--- src/rtl/fmv_w_x.sv ---
// FMV.W.X move unit: low word of rs -> f-register write through a capture stage and a 2-entry FIFO.
// Define FMVWX_NANBOX_EN to NaN-box the upper word; otherwise it is zero-extended.
module fmv_w_x #(
    parameter int DEPTH = 2,
    parameter int TAGW  = 5
) (
    input  logic            CLK,
    input  logic            RST,
    input  logic            EN,
    input  logic            in_valid,
    output logic            in_ready,
    input  logic [63:0]     rs,
    input  logic [TAGW-1:0] in_rd,
    output logic            out_valid,
    input  logic            out_ready,
    output logic [63:0]     out_data,
    output logic [TAGW-1:0] out_rd,
    output logic            busy
);

`ifdef FMVWX_NANBOX_EN
    localparam logic [31:0] UPPER = 32'hFFFF_FFFF;
`else
    localparam logic [31:0] UPPER = 32'h0000_0000;
`endif
    localparam logic [1:0] FULL = DEPTH[1:0];

    logic            s1_valid_q, s1_valid_d;
    logic [31:0]     s1_data_q;
    logic [TAGW-1:0] s1_rd_q;
    logic [63:0]     mem_data_q [2];
    logic [TAGW-1:0] mem_rd_q   [2];
    logic            wr_ptr_q, rd_ptr_q;
    logic [1:0]      count_q, count_d;
    logic            pop, s1_adv, accept;
    logic            unused_rs_hi;

    // Both ports transfer on an edge where valid && ready; ready never looks at valid.
    assign pop       = out_valid && out_ready;
    assign s1_adv    = s1_valid_q && ((count_q < FULL) || pop);
    assign in_ready  = EN && (!s1_valid_q || s1_adv);
    assign accept    = in_valid && in_ready;

    assign out_valid = (count_q != 2'd0);
    assign out_data  = mem_data_q[rd_ptr_q];
    assign out_rd    = mem_rd_q[rd_ptr_q];
    assign busy      = s1_valid_q || (count_q != 2'd0);

    assign s1_valid_d   = accept || (s1_valid_q && !s1_adv);
    assign count_d      = count_q + {1'b0, s1_adv} - {1'b0, pop};
    assign unused_rs_hi = ^rs[63:32];

    always_ff @(posedge CLK or negedge RST) begin
        if (!RST) begin
            s1_valid_q <= 1'b0;
            s1_data_q  <= 32'h0;
            s1_rd_q    <= '0;
            wr_ptr_q   <= 1'b0;
            rd_ptr_q   <= 1'b0;
            count_q    <= 2'd0;
            for (int i = 0; i < 2; i++) begin
                mem_data_q[i] <= 64'h0;
                mem_rd_q[i]   <= '0;
            end
        end else begin
            s1_valid_q <= s1_valid_d;
            count_q    <= count_d;
            if (accept) begin
                s1_data_q <= rs[31:0];
                s1_rd_q   <= in_rd;
            end
            // At count==2 with a pop, wr_ptr equals rd_ptr: the slot being read out is refilled.
            if (s1_adv) begin
                mem_data_q[wr_ptr_q] <= {UPPER, s1_data_q};
                mem_rd_q[wr_ptr_q]   <= s1_rd_q;
                wr_ptr_q             <= ~wr_ptr_q;
            end
            if (pop) begin
                rd_ptr_q <= ~rd_ptr_q;
            end
        end
    end

endmodule

--- config.mk ---
export PLATFORM = asap7
export DESIGN_NAME = fmv_w_x
export DESIGN_NICKNAME = d
export VERILOG_FILES = /design/src/rtl/fmv_w_x.sv
export SDC_FILE = /design/constraint.sdc
export NUM_CORES = 1
export LEC_CHECK = 0
export ABC_AREA = 1
export BUFFER_PORTS_ARGS = -buffer_cell BUFx2_ASAP7_75t_R
export CORE_MARGIN = 2
export CORE_UTILIZATION = 45
export CORNER = BC
export CTS_CLUSTER_SIZE = 20
export DETAILED_ROUTE_END_ITERATION = 10
export GPL_TIMING_DRIVEN = 0
export PLACE_DENSITY = 0.66
export SLEW_MARGIN = 20
export SYNTH_ARGS = -nofsm -noshare
export SYNTH_HDL_FRONTEND = slang
export SYNTH_SLANG_ARGS = --single-unit
--- constraint.sdc ---
# times in ps, capacitances in fF
create_clock -name CLK -period 370 [get_ports CLK]
set_input_delay 37 -clock CLK [delete_from_list [all_inputs] [get_ports CLK]]
set_output_delay 37 -clock CLK [all_outputs]
set_load 0.5 [all_outputs]
--- asap7_excerpts/config.mk ---
# Some lines of asap7/config.mk
# A value set with ?= is a default, which the design's own settings replace.
export DONT_USE_CELLS          = *x1p*_ASAP7* *xp*_ASAP7*
export DONT_USE_CELLS          += SDF* ICG*
export IO_PLACER_H             ?= M4
export IO_PLACER_V             ?= M5
export PLACE_DENSITY ?= 0.60
export MIN_ROUTING_LAYER       ?= M2
export MIN_CLK_ROUTING_LAYER   ?= M4
export MAX_ROUTING_LAYER       ?= M7
--- asap7_excerpts/tech.lef ---
# Some lines of asap7/lef/asap7_tech_1x_201209.lef
LAYER M1
  TYPE ROUTING ;
  DIRECTION VERTICAL ;
  PITCH 0.036 ;
  WIDTH 0.018 ;
END M1
LAYER M2
  TYPE ROUTING ;
  DIRECTION HORIZONTAL ;
  WIDTH 0.018 ;
  PITCH 0.045 0.036 ;
END M2
LAYER M3
  TYPE ROUTING ;
  DIRECTION VERTICAL ;
  PITCH 0.036 ;
  WIDTH 0.018 ;
END M3
LAYER M4
  TYPE ROUTING ;
  DIRECTION HORIZONTAL ;
  PITCH 0.048 ;
  WIDTH 0.024 ;
END M4
LAYER M5
  TYPE ROUTING ;
  DIRECTION VERTICAL ;
  PITCH 0.048 ;
  WIDTH 0.024 ;
END M5
LAYER M6
  TYPE ROUTING ;
  DIRECTION HORIZONTAL ;
  PITCH 0.064 ;
  WIDTH 0.032 ;
END M6
LAYER M7
  TYPE ROUTING ;
  DIRECTION VERTICAL ;
  PITCH 0.064 ;
  WIDTH 0.032 ;
  TYPE ROUTING ;
  DIRECTION VERTICAL ;
END M7
# Some lines of asap7/lef/asap7sc7p5t_28_R_1x_220121a.lef
SITE asap7sc7p5t
  CLASS CORE ;
  SIZE 0.054 BY 0.270 ;
END asap7sc7p5t
--- asap7_excerpts/setRC.tcl ---
# Some lines of asap7/setRC.tcl
# Resistance in kohm and capacitance in fF, per um of wire. Final timing uses extracted values instead.
set_layer_rc -layer M2 -resistance 4.62311E-02 -capacitance 1.84542E-01
set_layer_rc -layer M3 -resistance 3.63251E-02 -capacitance 1.53955E-01
set_layer_rc -layer M4 -resistance 2.03083E-02 -capacitance 1.89434E-01
set_layer_rc -layer M5 -resistance 1.93005E-02 -capacitance 1.71593E-01
set_layer_rc -layer M6 -resistance 1.18619E-02 -capacitance 1.76146E-01
set_layer_rc -layer M7 -resistance 1.25311E-02 -capacitance 1.47030E-01
set_wire_rc -signal -resistance 3.23151E-02 -capacitance 1.73323E-01
set_wire_rc -clock -resistance 5.13971E-02 -capacitance 1.44549E-01
--- asap7_excerpts/cells.lib ---
/* Excerpt of the cell library that the flow read, with its values unchanged. It holds, for a
   selection of cell families, the type with the most instances after synthesis of the first run.
   Some cells of the worst setup path after synthesis of the first run are included. Delay tables
   are given for some arcs of that path. All files have the units and conditions of the first. Other
   cells, attributes and tables are omitted. */
/* asap7/lib/NLDM/asap7sc7p5t_INVBUF_RVT_FF_nldm_220122.lib.gz */
library (asap7sc7p5t_INVBUF_RVT_FF_nldm_211120) {
  delay_model : table_lookup;
  capacitive_load_unit (1,ff);
  leakage_power_unit : "1pW";
  time_unit : "1ps";
  voltage_unit : "1V";
  nom_temperature : 0;
  nom_voltage : 0.77;
  operating_conditions (PVT_0P77V_0C) {
    process : 1;
    temperature : 0;
    voltage : 0.77;
  }
  lu_table_template (delay_template_7x7_x1) {
    variable_1 : input_net_transition;
    variable_2 : total_output_net_capacitance;
  }
  cell (BUFx6f_ASAP7_75t_R) {
    area : 0.1458;
    pin (Y) {
      direction : output;
      function : "A";
      timing () {
        related_pin : "A";
        timing_sense : positive_unate;
        timing_type : combinational;
        cell_rise (delay_template_7x7_x1) {
          index_1 ("5, 10, 20, 40, 80, 160, 320");
          index_2 ("2.88, 5.76, 11.52, 23.04, 46.08, 92.16, 184.32");
          values ( \
            "11.1796, 12.8783, 15.8158, 21.211, 31.6714, 52.4367, 93.878", \
            "12.7552, 14.4453, 17.3573, 22.7503, 33.1754, 54.0266, 95.4381", \
            "15.2904, 17.0001, 19.9247, 25.3504, 35.7968, 56.5456, 97.9057", \
            "18.7636, 20.5212, 23.5191, 28.9429, 39.4394, 60.216, 101.649", \
            "23.2679, 25.1298, 28.2278, 33.6601, 44.03, 64.9119, 106.453", \
            "28.7549, 30.8306, 34.1025, 39.6278, 50.11, 70.8639, 112.367", \
            "34.8474, 37.2272, 40.9109, 46.8083, 57.3144, 77.7961, 119.399" \
          );
        }
      }
    }
    pin (A) {
      direction : input;
      capacitance : 1.33316;
    }
  }
}
/* asap7/lib/NLDM/asap7sc7p5t_OA_RVT_FF_nldm_211120.lib.gz */
library (asap7sc7p5t_OA_RVT_FF_nldm_211120) {
  cell (OAI21x1_ASAP7_75t_R) {
    area : 0.11664;
    leakage_power () {
      value : 91.5746;
    }
    pin (Y) {
      direction : output;
      function : "(!A1 * !A2) + (!B)";
    }
    pin (A1) {
      direction : input;
      capacitance : 1.23921;
    }
    pin (A2) {
      direction : input;
      capacitance : 1.07892;
    }
    pin (B) {
      direction : input;
      capacitance : 1.37889;
    }
  }
}
/* asap7/lib/NLDM/asap7sc7p5t_SIMPLE_RVT_FF_nldm_211120.lib.gz */
library (asap7sc7p5t_SIMPLE_RVT_FF_nldm_250407) {
  lu_table_template (delay_template_7x7) {
    variable_1 : input_net_transition;
    variable_2 : total_output_net_capacitance;
  }
  cell (NAND2x2_ASAP7_75t_R) {
    area : 0.1458;
    cell_leakage_power : 146.047;
    leakage_power () {
      value : 146.047;
    }
    pin (Y) {
      direction : output;
      function : "(!A) + (!B)";
    }
    pin (A) {
      direction : input;
      capacitance : 2.09909;
    }
    pin (B) {
      direction : input;
      capacitance : 2.22176;
    }
  }
  cell (NAND3x1_ASAP7_75t_R) {
    area : 0.16038;
    pin (Y) {
      direction : output;
      function : "(!A) + (!B) + (!C)";
      timing () {
        related_pin : "A";
        timing_sense : negative_unate;
        timing_type : combinational;
        cell_fall (delay_template_7x7) {
          index_1 ("5, 10, 20, 40, 80, 160, 320");
          index_2 ("0.72, 1.44, 2.88, 5.76, 11.52, 23.04, 46.08");
          values ( \
            "5.3722, 6.86882, 9.77808, 15.4871, 26.8279, 49.4481, 94.6485", \
            "6.50091, 8.26124, 11.1899, 16.9259, 28.2735, 50.9067, 96.117", \
            "7.79301, 10.0802, 13.7999, 19.8334, 31.2223, 53.8573, 99.094", \
            "9.18388, 12.2122, 17.1297, 24.8583, 37.1182, 59.8048, 105.029", \
            "10.3657, 14.3088, 20.8648, 31.1551, 47.0153, 71.7212, 117.013", \
            "10.5374, 15.7732, 24.3247, 38.0904, 59.1255, 91.2109, 140.692", \
            "7.97127, 14.8916, 26.365, 44.4583, 72.3379, 115.021, 179.565" \
          );
        }
      }
    }
    pin (A) {
      direction : input;
      capacitance : 1.42068;
    }
    pin (B) {
      direction : input;
      capacitance : 1.38196;
    }
    pin (C) {
      direction : input;
      capacitance : 1.33341;
    }
  }
  cell (NOR2x1_ASAP7_75t_R) {
    area : 0.08748;
    pin (Y) {
      direction : output;
      function : "(!A * !B)";
      timing () {
        related_pin : "A";
        timing_sense : negative_unate;
        timing_type : combinational;
        cell_fall (delay_template_7x7) {
          index_1 ("5, 10, 20, 40, 80, 160, 320");
          index_2 ("0.72, 1.44, 2.88, 5.76, 11.52, 23.04, 46.08");
          values ( \
            "6.96654, 8.75091, 12.1944, 18.948, 32.341, 59.0431, 112.399", \
            "8.47459, 10.2766, 13.7406, 20.5226, 33.9263, 60.629, 113.963", \
            "10.7685, 13.0528, 16.8839, 23.7075, 37.1277, 63.8568, 117.242", \
            "13.8616, 16.8677, 21.8466, 29.9675, 43.6113, 70.3589, 123.718", \
            "18.0619, 21.9238, 28.4973, 39.1519, 55.9191, 83.3349, 136.721", \
            "23.8376, 28.8276, 37.3514, 51.4132, 73.4674, 107.691, 162.808", \
            "31.9482, 38.4618, 49.5851, 67.7862, 96.8577, 141.957, 211.3" \
          );
        }
      }
    }
    pin (A) {
      direction : input;
      capacitance : 1.08944;
    }
    pin (B) {
      direction : input;
      capacitance : 1.10419;
    }
  }
}
/* asap7/lib/NLDM/asap7sc7p5t_SEQ_RVT_FF_nldm_220123.lib */
library (asap7sc7p5t_SEQ_RVT_FF_nldm_220123) {
  cell (DFFASRHQNx1_ASAP7_75t_R) {
    area : 0.37908;
    leakage_power () {
      value : 190.671;
    }
    pin (QN) {
      direction : output;
      function : "IQN";
    }
    pin (CLK) {
      direction : input;
      capacitance : 0.503152;
    }
    pin (D) {
      direction : input;
      capacitance : 0.623429;
    }
    pin (RESETN) {
      direction : input;
      capacitance : 0.802909;
    }
    pin (SETN) {
      direction : input;
      capacitance : 1.16446;
    }
    ff (IQN,IQNN) {
      clear : "!SETN";
      clocked_on : "CLK";
      next_state : "!D";
      preset : "!RESETN";
    }
  }
}
---- Cells and area after synthesis of the first run, for the excerpt's cell types ----
instances and area
  cell type         number  area (um^2)
  DFFASRHQNx1       116     43.973
  NAND2x2           101     14.726
  OAI21x1           77      8.981
  NOR2x1            40      3.499
  NAND3x1           37      5.934
  BUFx6f            4       0.583
  other types (18)  250     20.470
  all cells         625     98.167

---- Worst setup path after synthesis of the first run, arc by arc ----
No wires, ideal clock.
launch
  kind .................................... reg2reg
  clock arrival at the launching flip-flop .. 0.0 ps
arc by arc
  cell type    pins     transitions  slew at the input (ps)  fanout  output load (fF)  cell delay (ps)  output arrival (ps)
  DFFASRHQNx1  CLK->QN  rise->rise   0.0                     5       5.75              54.4             54.4
  NOR2x1       A->Y     rise->fall   43.8                    2       1.70              18.3             72.7
  AOI21x1      A2->Y    fall->rise   20.5                    3       4.13              20.1             92.8
  BUFx6f       A->Y     rise->rise   30.2                    10      13.51             22.7             115.5
  BUFx4f       A->Y     rise->rise   17.4                    10      14.16             24.0             139.5
  NAND3x1      A->Y     rise->fall   24.3                    1       2.04              12.2             151.7
  NAND2x2      A->Y     fall->rise   19.1                    1       0.62              10.6             162.3
at the end point
  arrival ................................. 162.3 ps
  required time ........................... 355.0 ps
  setup slack ............................. 192.7 ps

==> flow_metrics.py, run 1 <==
metrics = {
    "synthesis": {
        "synth_area_um2": 98.2,
        "yosys_warnings": 1,
        "synth.distinct_cells": 24,
        "synth.top_cell.area_share": 0.448,
        "synth_top_area_cell": "DFFASRHQNx1",
        "syn-mean-instance-area_um2": 0.157,
        "synth_area_leaders": "DFFASRHQNx1 (45%), NAND2x2 (15%), OAI21x1 (9.1%)",
        "ys_seq_elements": 116,
        "netlist_instances": 625,
        "ys_seq_area_frac": 0.448,
    },
    "drt": {
        "drt_wl_total_mm": 1.91,
        "drt-initial-drc-count": 106,
        "vias_per_cell": 5.82,
        "postRouteAntennaNets": 0,
        "wl_per_cell_um": 1.85,
        "vias": 6013,
        "drtPass1Iterations": 3,
        "route.detailed.drc": 0,
    },
    "clock_network": {
        "clockBufferDepth": 2,
        "cts_resized": 0,
        "path_clk_slew_ps": 10,
        "clock-sinks": 116,
        "cts_root_buf": "BUFx4",
        "cts_made_buffers": 17,
        "clk_latency_ps": 61,
        "cts_tree": "built",
        "cts_max_level": 4,
    },
    "worst_setup_path": {
        "cp-end-kind": "output pin",
        "path_max_fanout": 10,
        "cp.arrival_ps": 226,
        "r2r_cells": 6,
        "worstSetupPathType": "flop to output pin",
        "start_kind": "flop",
        "cp-startpoint": "s1_valid_q$_DFF_PN0_",
        "r2r-start": "s1_valid_q$_DFF_PN0_",
        "critPathRequiredTime_ps": 333,
    },
    "power": {
        "p_sw_mw": 0.818,
        "p_leak_nw": 64.0,
        "irDropWorstVdd_uv": 5680,
        "powerDensity_mw_per_mm2": 18600,
        "p_seq_frac": 0.368,
        "switching_share": 0.361,
        "power_frac_comb": 0.389,
        "p_clk_frac": 0.243,
        "power.internal_mw": 1.45,
    },
    "timing": {
        "post-route-period-util": 0.710,
        "fin_skew_ps": 3.26,
        "min_period_ps": 263,
        "worst_pin_slew_ps": 94.7,
        "holdWs_ps": 6.14,
        "final-setup-viol-count": 0,
        "max_slew_margin": 0.704,
        "max_freq_ghz": 3.81,
        "tns_ps": 0,
        "final_max_slew_viol_count": 0,
        "rsz0062_at_grt": "false",
        "timing_hold_violations_final": 0,
    },
    "place": {
        "place.gp.congestion": 0.545,
        "dp_cells": 961,
        "portBuffers": 80,
        "dpl.hpwl_mm": 1.42,
    },
    "min_path": {
        "hold_path_class": "input pin to flop",
        "hold_depth": 4,
        "hold_start": "rs[4]",
    },
    "floorplan": {
        "ios": 146,
        "fp.dieH_um": 18.8,
        "coreArea_um2": 214,
        "dieArea_um2": 352,
        "start_util": 0.458,
        "dieWidth_um": 18.8,
        "placementRows": 54,
    },
    "final_layout": {
        "stdcell_count": 1033,
        "diodes": 0,
        "nets": 989,
        "drive_gt1_frac": 0.399,
        "utilization": 0.571,
        "syn_to_final_growth_pct": 24.7,
    },
    "flow_run": {
        "maxCapViolCount": 0,
    },
    "global_routing": {
        "grt_max_degree": 44,
        "grt_pass1_vias": 5629,
        "overflow": 0,
        "grtUsageTotal": 0.0686,
        "grt_pass1_wl_mm": 3.03,
    },
    "status": {
        "status": "completed",
    },
}
## synthesized netlist by cell type, drive strengths merged
cell type	count
AND2	1
AO21	38
AO32	1
AOI21	3
AOI211	2
BUF	70
DFFASRHQN	116
INV	81
NAND2	152
NAND3	37
NOR2	42
OA21	1
OAI21	77
TIEHI	1
TIELO	1
XNOR2	1
XOR2	1
## final timing paths
kind                                         endpoint  slack [ps]
min                          s1_data_q[4]$_DFFE_PN0P_           6
min reg2reg                mem_data_q[83]$_DFFE_PN0P_          38
max in group asynchronous  mem_data_q[79]$_DFFE_PN0P_         281
max reg2reg                 s1_data_q[18]$_DFFE_PN0P_         169
max                                          in_ready         107
min in group asynchronous  mem_data_q[91]$_DFFE_PN0P_          11
## area by class of cell
class                   count  area (um^2)
clock inverters             2        0.160
flip-flops and latches    116         44.0
multi-input cells         356         42.5
well taps                 108         3.15
tie cells                 148         6.47
fillers                  1195         91.8
inverters                  81         4.11
clock buffers              27         4.88
repair buffers            125         9.62
plain buffers              70         7.45
## per-layer routing
metal  GRT usage  routed length, um  share of wire
M7             0                  0              0
M5        0.0203                 72          0.038
M4        0.0264                167          0.087
M2         0.157                761           0.40
M6             0                  0              0
M3         0.133                911           0.48
## metrics by stage
stage          power, mW  setup WS [ps]  cell area [um^2]
3_5_place_dp        1.73            172               114
2_1_floorplan       1.49            193               105
3_3_place_gp        1.72            172               114
4_1_cts             2.29            107               122
6_report            2.27            107               122
5_1_grt             2.36           98.2               122
## critical path, cell delays in order, from the launching register on
cell,delay (ps)
DFFASRHQNx1,59
NOR2x1,19
AOI21x1,22
BUFx2,35
BUFx2,22
## power by group through the flow
| stage | clock, mW | sequential (mW) | combinational (mW) |
|---|---|---|---|
| floorplan | 0 | 0.832 | 0.655 |
| global placement | 0 | 0.847 | 0.876 |
| detailed placement | 0 | 0.846 | 0.886 |
| CTS | 0.556 | 0.838 | 0.897 |
| global route | 0.571 | 0.848 | 0.937 |
| finish | 0.551 | 0.836 | 0.883 |
## cells in the final DEF, fill, tap and decap left out
cell type,netlist,final
OA21x2,1,1
TIELOx1,1,32
OAI21x1,77,77
BUFx12,0,3
INVx1,43,43
AOI211x1,2,2
BUFx4f,8,8
BUFx6f,4,4
XOR2x2,1,1
NOR2x1,40,40
BUFx12f,9,9
BUFx16f,0,2
NAND2x1,51,51
DFFASRHQNx1,116,116
BUFx10,0,16
AOI21x1,3,3
INVx3,1,2
TIEHIx1,1,116
BUFx3,0,1
AO32x1,1,1
NAND2x2,101,101
NOR2x2,2,2
NAND3x1,37,37
BUFx2,49,175
BUFx4,0,1
AO21x1,38,38
INVx2,37,37
XNOR2x2,1,1
AND2x2,1,1
INVx4,0,1
BUFx8,0,3
## flip-flops by register name, indices dropped and copies added, names as in the netlist
signal      flops
s1_data_q      32
mem_rd_q       10
count_q         2
mem_data_q     64
s1_valid_q      1
rd_ptr_q        1
s1_rd_q         5
wr_ptr_q        1
## cells by family (layout without fill, tap and decap cells)
group           count (synthesis)  count (layout)  synth area share
simple gates                  232             232             0.295
buf+inv                       151             305             0.118
compound gates                122             122             0.135
flops                         116             116             0.448
other cells                     2             148          0.000891
xor+xnor                        2               2           0.00327
## repair_timing
action | in CTS | in global routing
hold endpoints to repair | 74 | 0
setup endpoints to repair | 0 | 0
hold buffers | 43 | 0
setup buffers | 0 | 0
No activity file was read; power rests on OpenSTA's default activity.
==> run 2, diff against run 1 <==
ABC_AREA = 0   (was 1)
PLACE_DENSITY = 0.7   (was 0.66)
clock period = 240 ps   (was 370 ps; I/O delays follow)
==> run 2 against run 1 <==
  * Clock power is 62% higher
  * Via count grew 9.0%
  * Largest power group is now sequential cells
  * Synthesized cell count decreased by 9.8%
  * Cell count is 0.87% higher
  * Clock skew increased by 1.4 ps
  * Non-clock buffer count increased by 88
  * Clock-buffer cell count decreased by 4
  * Worst hold slack worse by 3.6 ps
  * Sequential share of layout area is 1.7 points higher
  * Worst setup slack worse by 99 ps
  * Wire length up 5.8%
==> flow_metrics.py, run 2 <==
metrics = {
    "status": {
        "status": "completed",
    },
    "clock_network": {
        "clk_latency_ps": 63,
        "cts_tree": "built",
        "cts_made_buffers": 17,
        "path_clk_slew_ps": 11,
        "cts_max_level": 4,
        "cts_root_buf": "BUFx4",
        "clock-sinks": 116,
        "clockBufferDepth": 2,
    },
    "worst_setup_path": {
        "r2r_cells": 8,
        "r2r-start": "s1_valid_q$_DFF_PN0_",
        "rr_endpoint": "s1_data_q[22]$_DFFE_PN0P_",
        "r2r_setup_slack_ps": 43,
        "cp.arrival_ps": 208,
        "critPathRequiredTime_ps": 216,
        "worstSetupPathType": "flop to output pin",
        "path_max_fanout": 10,
        "start_kind": "flop",
        "cp-end-kind": "output pin",
    },
    "place": {
        "place.gp.congestion": 0.584,
        "portBuffers": 80,
        "dpl.hpwl_mm": 1.50,
    },
    "power": {
        "p_seq_frac": 0.394,
        "irDropWorstVdd_uv": 7230,
        "powerDensity_mw_per_mm2": 29900,
        "p_leak_nw": 58.6,
        "finalPower_mw": 3.49,
        "p_clk_frac": 0.255,
        "p_sw_mw": 1.14,
        "power.internal_mw": 2.35,
        "switching_share": 0.326,
        "power_frac_comb": 0.351,
    },
    "final_layout": {
        "layout_common_cells": "BUFx2 (255), DFFASRHQNx1 (116), TIEHIx1 (116), AOI21x1 (111), INVx1 (42)",
        "largest_reg_flops": 64,
        "largest-register": "mem_data_q",
        "diodes": 0,
        "drive_gt1_frac": 0.419,
        "nets": 1003,
        "layout_commonest_cell": "BUFx2",
        "syn_to_final_growth_pct": 34.3,
        "top_regs": "mem_data_q: 64 flops, s1_data_q: 32 flops, mem_rd_q: 10 flops",
        "fill_cells": 992,
    },
    "floorplan": {
        "coreArea_um2": 187,
        "fp.dieH_um": 17.9,
        "dieArea_um2": 320,
        "placementRows": 50,
        "start_util": 0.466,
        "dieWidth_um": 17.9,
        "ios": 146,
    },
    "timing": {
        "min_period_ps": 232,
        "timing_hold_violations_final": 0,
        "fin_skew_ps": 4.68,
        "max_slew_margin": 0.677,
        "final-setup-viol-count": 0,
        "final_max_slew_viol_count": 0,
        "worst_pin_slew_ps": 103,
        "tns_ps": 0,
        "max_freq_ghz": 4.31,
        "rsz0062_at_grt": "false",
        "post-route-period-util": 0.966,
    },
    "synthesis": {
        "netlist_instances": 564,
        "ys_seq_area_frac": 0.506,
        "synth_fa_ha_area_frac": 0,
        "synth-compound-area-share": 0.247,
        "yosysMostFrequentCell": "DFFASRHQNx1",
        "synth_comb_area_leader": "compound AO/OA/AOI/OAI gates",
        "ys_seq_elements": 116,
        "synth.top_cell.area_share": 0.506,
        "synth_area_um2": 86.9,
        "yosys.area_share.xor_xnor": 0.00185,
        "synth_area_leaders": "DFFASRHQNx1 (51%), AOI21x1 (15%), BUFx2 (5.0%)",
        "synth_top_area_cell": "DFFASRHQNx1",
        "yosys_warnings": 1,
        "yosys-top-cells-count": "DFFASRHQNx1 (116), AOI21x1 (111), BUFx2 (60), INVx1 (42)",
        "synth.distinct_cells": 28,
        "yosys.area_share.simple": 0.135,
        "synthArstFlopShare": 1.00,
        "syn-mean-instance-area_um2": 0.154,
        "synth-main-ff-cell": "DFFASRHQNx1",
    },
    "min_path": {
        "holdPathEnd": "s1_data_q[21]$_DFFE_PN0P_",
        "hold_start": "rs[21]",
        "hold_depth": 4,
        "hold_path_class": "input pin to flop",
    },
    "drt": {
        "route.m4.wl_um": 223,
        "drt_wl_total_mm": 2.02,
        "vias_per_cell": 6.29,
        "routed-wl-m3_um": 998,
        "wl_per_cell_um": 1.94,
        "drtPass1Iterations": 3,
        "m2_length_um": 736,
        "postRouteAntennaNets": 0,
        "vias": 6556,
        "drt-initial-drc-count": 32,
        "route.detailed.drc": 0,
    },
    "flow_run": {
        "maxCapViolCount": 0,
    },
    "global_routing": {
        "grt_pass1_wl_mm": 3.22,
        "overflow": 0,
        "grtUsageTotal": 0.0782,
        "grt_max_degree": 50,
        "grt_pass1_vias": 6125,
    },
}
-- run 2: cell count changes after synthesis, moves of 37 or more --
cell | before | now
OA21x2 | 1 | 40
NAND2x2 | 101 | 0
AND3x1 | 0 | 38
NAND3x1 | 37 | 0
AND4x1 | 0 | 37
OAI21x1 | 77 | 1
NOR2x1 | 40 | 1
AOI21x1 | 3 | 111
-- run 2: cell type report --
type	instances	area, um^2	share of cell area
buffer	82	7.55	0.0647
clock buffer	23	4.65	0.0399
clock inverter	9	0.758	0.00650
inverter	43	1.90	0.0162
multi-input combinational	320	33.3	0.286
sequential	116	44.0	0.377
tap	100	2.92	0.0250
tie	148	6.47	0.0555
timing repair buffer	201	15.2	0.130
-- run 2: logic make-up after synthesis --
kind of cell	after synthesis
xor gates and xnor gates	1
buffers and inverters	126
other	2
AOI/OAI and AO/OA	195
DFF	116
and+or+nand+nor	124
-- run 2: worst max-delay path by stage --
| stage | startpoint | to | slack, ps | cells after the start |
|---|---|---|---|---|
| after CTS | rd_ptr_q$_DFFE_PN0P_ | out_data[1] | 6 | 5 |
| after global routing | rd_ptr_q$_DFFE_PN0P_ | out_data[1] | 0.03 | 5 |
| after floorplan | count_q[1]$_DFF_PN0_ | s1_data_q[16]$_DFFE_PN0P_ | 79 | 7 |
| final | rd_ptr_q$_DFFE_PN0P_ | out_data[1] | 8 | 5 |
| after detailed placement | rd_ptr_q$_DFFE_PN0P_ | out_data[1] | 57 | 5 |
| after global placement | rd_ptr_q$_DFFE_PN0P_ | out_data[1] | 60 | 5 |
-- run 2: power by group through the flow --
stage          Clock (mW)  Sequential [mW]  Combinational, mW
5_1_grt             0.921             1.39               1.30
6_report            0.890             1.37               1.22
4_1_cts             0.896             1.37               1.24
3_5_place_dp            0             1.39               1.17
2_1_floorplan           0             1.36              0.827
3_3_place_gp            0             1.39               1.15
-- run 2: critical path, cell delays in order (launching register included) --
cell	delay, ps
DFFASRHQNx1	45
BUFx3	25
BUFx3	26
NAND2x1	15
OA21x2	17
BUFx2	13
-- run 2: metal layers --
metal  track usage  up-vias  share of wire
M1               -     2468              -
M2           0.177     3577           0.36
M3           0.154      434           0.49
M4          0.0290       77           0.11
M5          0.0228        0          0.032
M6               0        0              0
M7               0        -              0
-- run 2: stage by stage --
step / instance area [um^2] / worst slack [ps] / hold slack, ps / utilization / instances
6_report: 117 / 8.09 / 2.50 / 0.625 / 1042
5_1_grt: 117 / 0.0257 / 0.0574 / 0.625 / 1042
4_1_cts: 116 / 6.17 / 0.137 / 0.623 / 1035
3_5_place_dp: 103 / 57.4 / 34.4 / 0.550 / 892
3_3_place_gp: 102 / 59.8 / 38.8 / 0.547 / 890
2_1_floorplan: 93.3 / 79.4 / 7.10 / - / 710
-- run 2: repair_timing --
action / in CTS / in global routing
endpoints found under the hold margin: 71 / 7
setup buffers: 0 / 0
gates resized for setup: 3 / 0
hold buffers: 112 / 7
setup endpoints to repair: 21 / 0
==> run 3, diff against run 2 <==
CORE_MARGIN = 2.5   (was 2)
RECOVER_POWER = 100   (was unset)
==> run 3 against run 2 <==
  * Clock power up 2%
  * Clock-buffer cell count up 4
  * Register-to-register slack worse by 31 ps
  * Cell count unchanged
  * Maximum frequency down 0.17%
  * Combinational power about the same
  * Final area down 1.5%
  * Critical endpoint is now out_data[2]
==> flow_metrics.py, run 3 (synthesis results as in run 2) <==
metrics = {
    "status": {
        "status": "completed",
    },
    "floorplan": {
        "fp.dieH_um": 18.9,
        "placementRows": 50,
        "dieArea_um2": 357,
        "dieWidth_um": 18.9,
        "coreArea_um2": 187,
        "start_util": 0.466,
        "ios": 146,
    },
    "drt": {
        "vias": 6614,
        "wl_per_cell_um": 2.01,
        "routed-wl-m3_mm": 1.03,
        "route.m4.wl_um": 225,
        "route.detailed.drc": 0,
        "drtPass1Iterations": 3,
        "m2_length_um": 749,
        "postRouteAntennaNets": 0,
        "drt-initial-drc-count": 160,
        "drt_wl_total_mm": 2.09,
        "vias_per_cell": 6.35,
    },
    "worst_setup_path": {
        "cp_slowest_cell": "DFFASRHQNx1",
        "r2r-start": "count_q[1]$_DFF_PN0_",
        "cp-end-kind": "output pin",
        "max_stage_delay_ps": 44,
        "r2r_setup_slack_ps": 12,
        "cp.arrival_ps": 208,
        "r2r_cells": 7,
        "path_max_fanout": 10,
        "worstSetupPathType": "flop to output pin",
        "critPathRequiredTime_ps": 216,
        "start_kind": "flop",
        "worstPathCellList": "BUFx3, BUFx4f, NAND2x1, OA21x2, BUFx2",
        "rr_endpoint": "s1_data_q[17]$_DFFE_PN0P_",
    },
    "final_layout": {
        "nets": 1003,
        "stdcell_count": 1042,
        "layout_commonest_cell": "BUFx2",
        "layout_common_cells": "BUFx2 (273), DFFASRHQNx1 (116), TIEHIx1 (116), AOI21x1 (111), INVx1 (42)",
        "largest-register": "mem_data_q",
        "largest_reg_flops": 64,
        "drive_gt1_frac": 0.418,
        "top_regs": "mem_data_q: 64 flops, s1_data_q: 32 flops, mem_rd_q: 10 flops",
        "syn_to_final_growth_pct": 32.3,
        "diodes": 0,
    },
    "timing": {
        "worst_pin_slew_ps": 175,
        "timing_hold_violations_final": 0,
        "fin_skew_ps": 7.70,
        "max_freq_ghz": 4.30,
        "post-route-period-util": 0.968,
        "rsz0062_at_grt": "false",
        "tns_ps": 0,
        "min_period_ps": 232,
        "final-setup-viol-count": 0,
        "final_max_slew_viol_count": 0,
        "max_slew_margin": 0.453,
    },
    "clock_network": {
        "path_clk_slew_ps": 10,
        "cts_tree": "built",
        "clockBufferDepth": 2,
        "cts_max_level": 4,
        "cts_made_buffers": 17,
        "post-cts-setup-buffer-count": 0,
        "clk_latency_ps": 65,
        "cts_root_buf": "BUFx4",
        "clock-sinks": 116,
    },
    "global_routing": {
        "grt_pass1_wl_mm": 3.27,
        "grt_max_degree": 52,
        "grt_pass1_vias": 6191,
        "overflow": 0,
        "grtUsageTotal": 0.0712,
    },
    "place": {
        "place.gp.congestion": 0.577,
        "dpl.hpwl_mm": 1.57,
        "dp_cells": 892,
        "portBuffers": 80,
    },
    "power": {
        "powerDensity_mw_per_mm2": 30400,
        "irDropWorstVdd_uv": 9530,
        "p_leak_nw": 55.5,
    },
    "flow_run": {
        "maxCapViolCount": 0,
    },
    "min_path": {
        "hold_path_class": "input pin to flop",
        "hold_depth": 4,
        "holdPathEnd": "s1_data_q[16]$_DFFE_PN0P_",
        "hold_start": "rs[16]",
    },
}
## run 3: cell count changes in the layout (fill, tap and decap cells not counted), moves of 2 or more
cell	before	now
BUFx16f	2	0
BUFx12f	5	0
BUFx2	255	273
INVx4	5	2
BUFx3	13	5
## run 3: worst max-delay path: cells and delay by family, from the launching register on
kind,cells,cell delay [ps]
AO/OA/AOI/OAI,1,17
buffers and inverters,3,64
flip-flops,1,44
AND/OR/NAND/NOR,1,13
## run 3: worst max-delay path by stage
stage	startpoint	endpoint
after detailed placement	rd_ptr_q$_DFFE_PN0P_	out_data[1]
after global routing	rd_ptr_q$_DFFE_PN0P_	out_data[2]
after floorplan	count_q[1]$_DFF_PN0_	s1_data_q[16]$_DFFE_PN0P_
after global placement	rd_ptr_q$_DFFE_PN0P_	out_data[1]
after CTS	rd_ptr_q$_DFFE_PN0P_	out_data[1]
final	rd_ptr_q$_DFFE_PN0P_	out_data[2]
## run 3: what timing repair did
item,4_1_cts,5_1_grt
hold endpoints to repair,71,13
cloned,0,0
resized for setup,2,3
endpoints found under the setup margin,21,20
hold buffers,106,13
## run 3: routing by layer
layer / share of wire / GRT usage
M5: 0.043 / 0.0251
M4: 0.11 / 0.0241
M6: 0 / 0
M2: 0.36 / 0.156
M7: 0 / 0
M3: 0.49 / 0.142
## run 3: power by group
part           internal, mW  total [mW]  switching, mW
Clock                 0.598       0.904          0.306
Sequential             1.11        1.37          0.258
Combinational         0.664        1.21          0.550
Total                  2.38        3.49           1.11
## run 3: final cells by class
class	instances	area, um^2
sequential	116	44.0
tie	148	6.47
clock inverter	5	0.394
multi-input combinational	320	33.1
inverter	43	1.90
fill	1028	71.7
timing repair buffer	201	14.7
clock buffer	27	5.10
buffer	82	6.47
tap	100	2.92
## run 3: through the flow
step                      hold slack, ps  setup slack (ps)  total power, mW  utilization  instance area (um^2)
after floorplan                     7.10              79.4             2.18            -                  93.3
after global placement              38.9              59.5             2.54        0.547                   102
after detailed placement            33.6              58.8             2.57        0.550                   103
after CTS                         0.0856              1.55             3.52        0.621                   116
after global routing              0.0303              1.43             3.61        0.616                   115
final                               2.56              7.69             3.49        0.616                   115
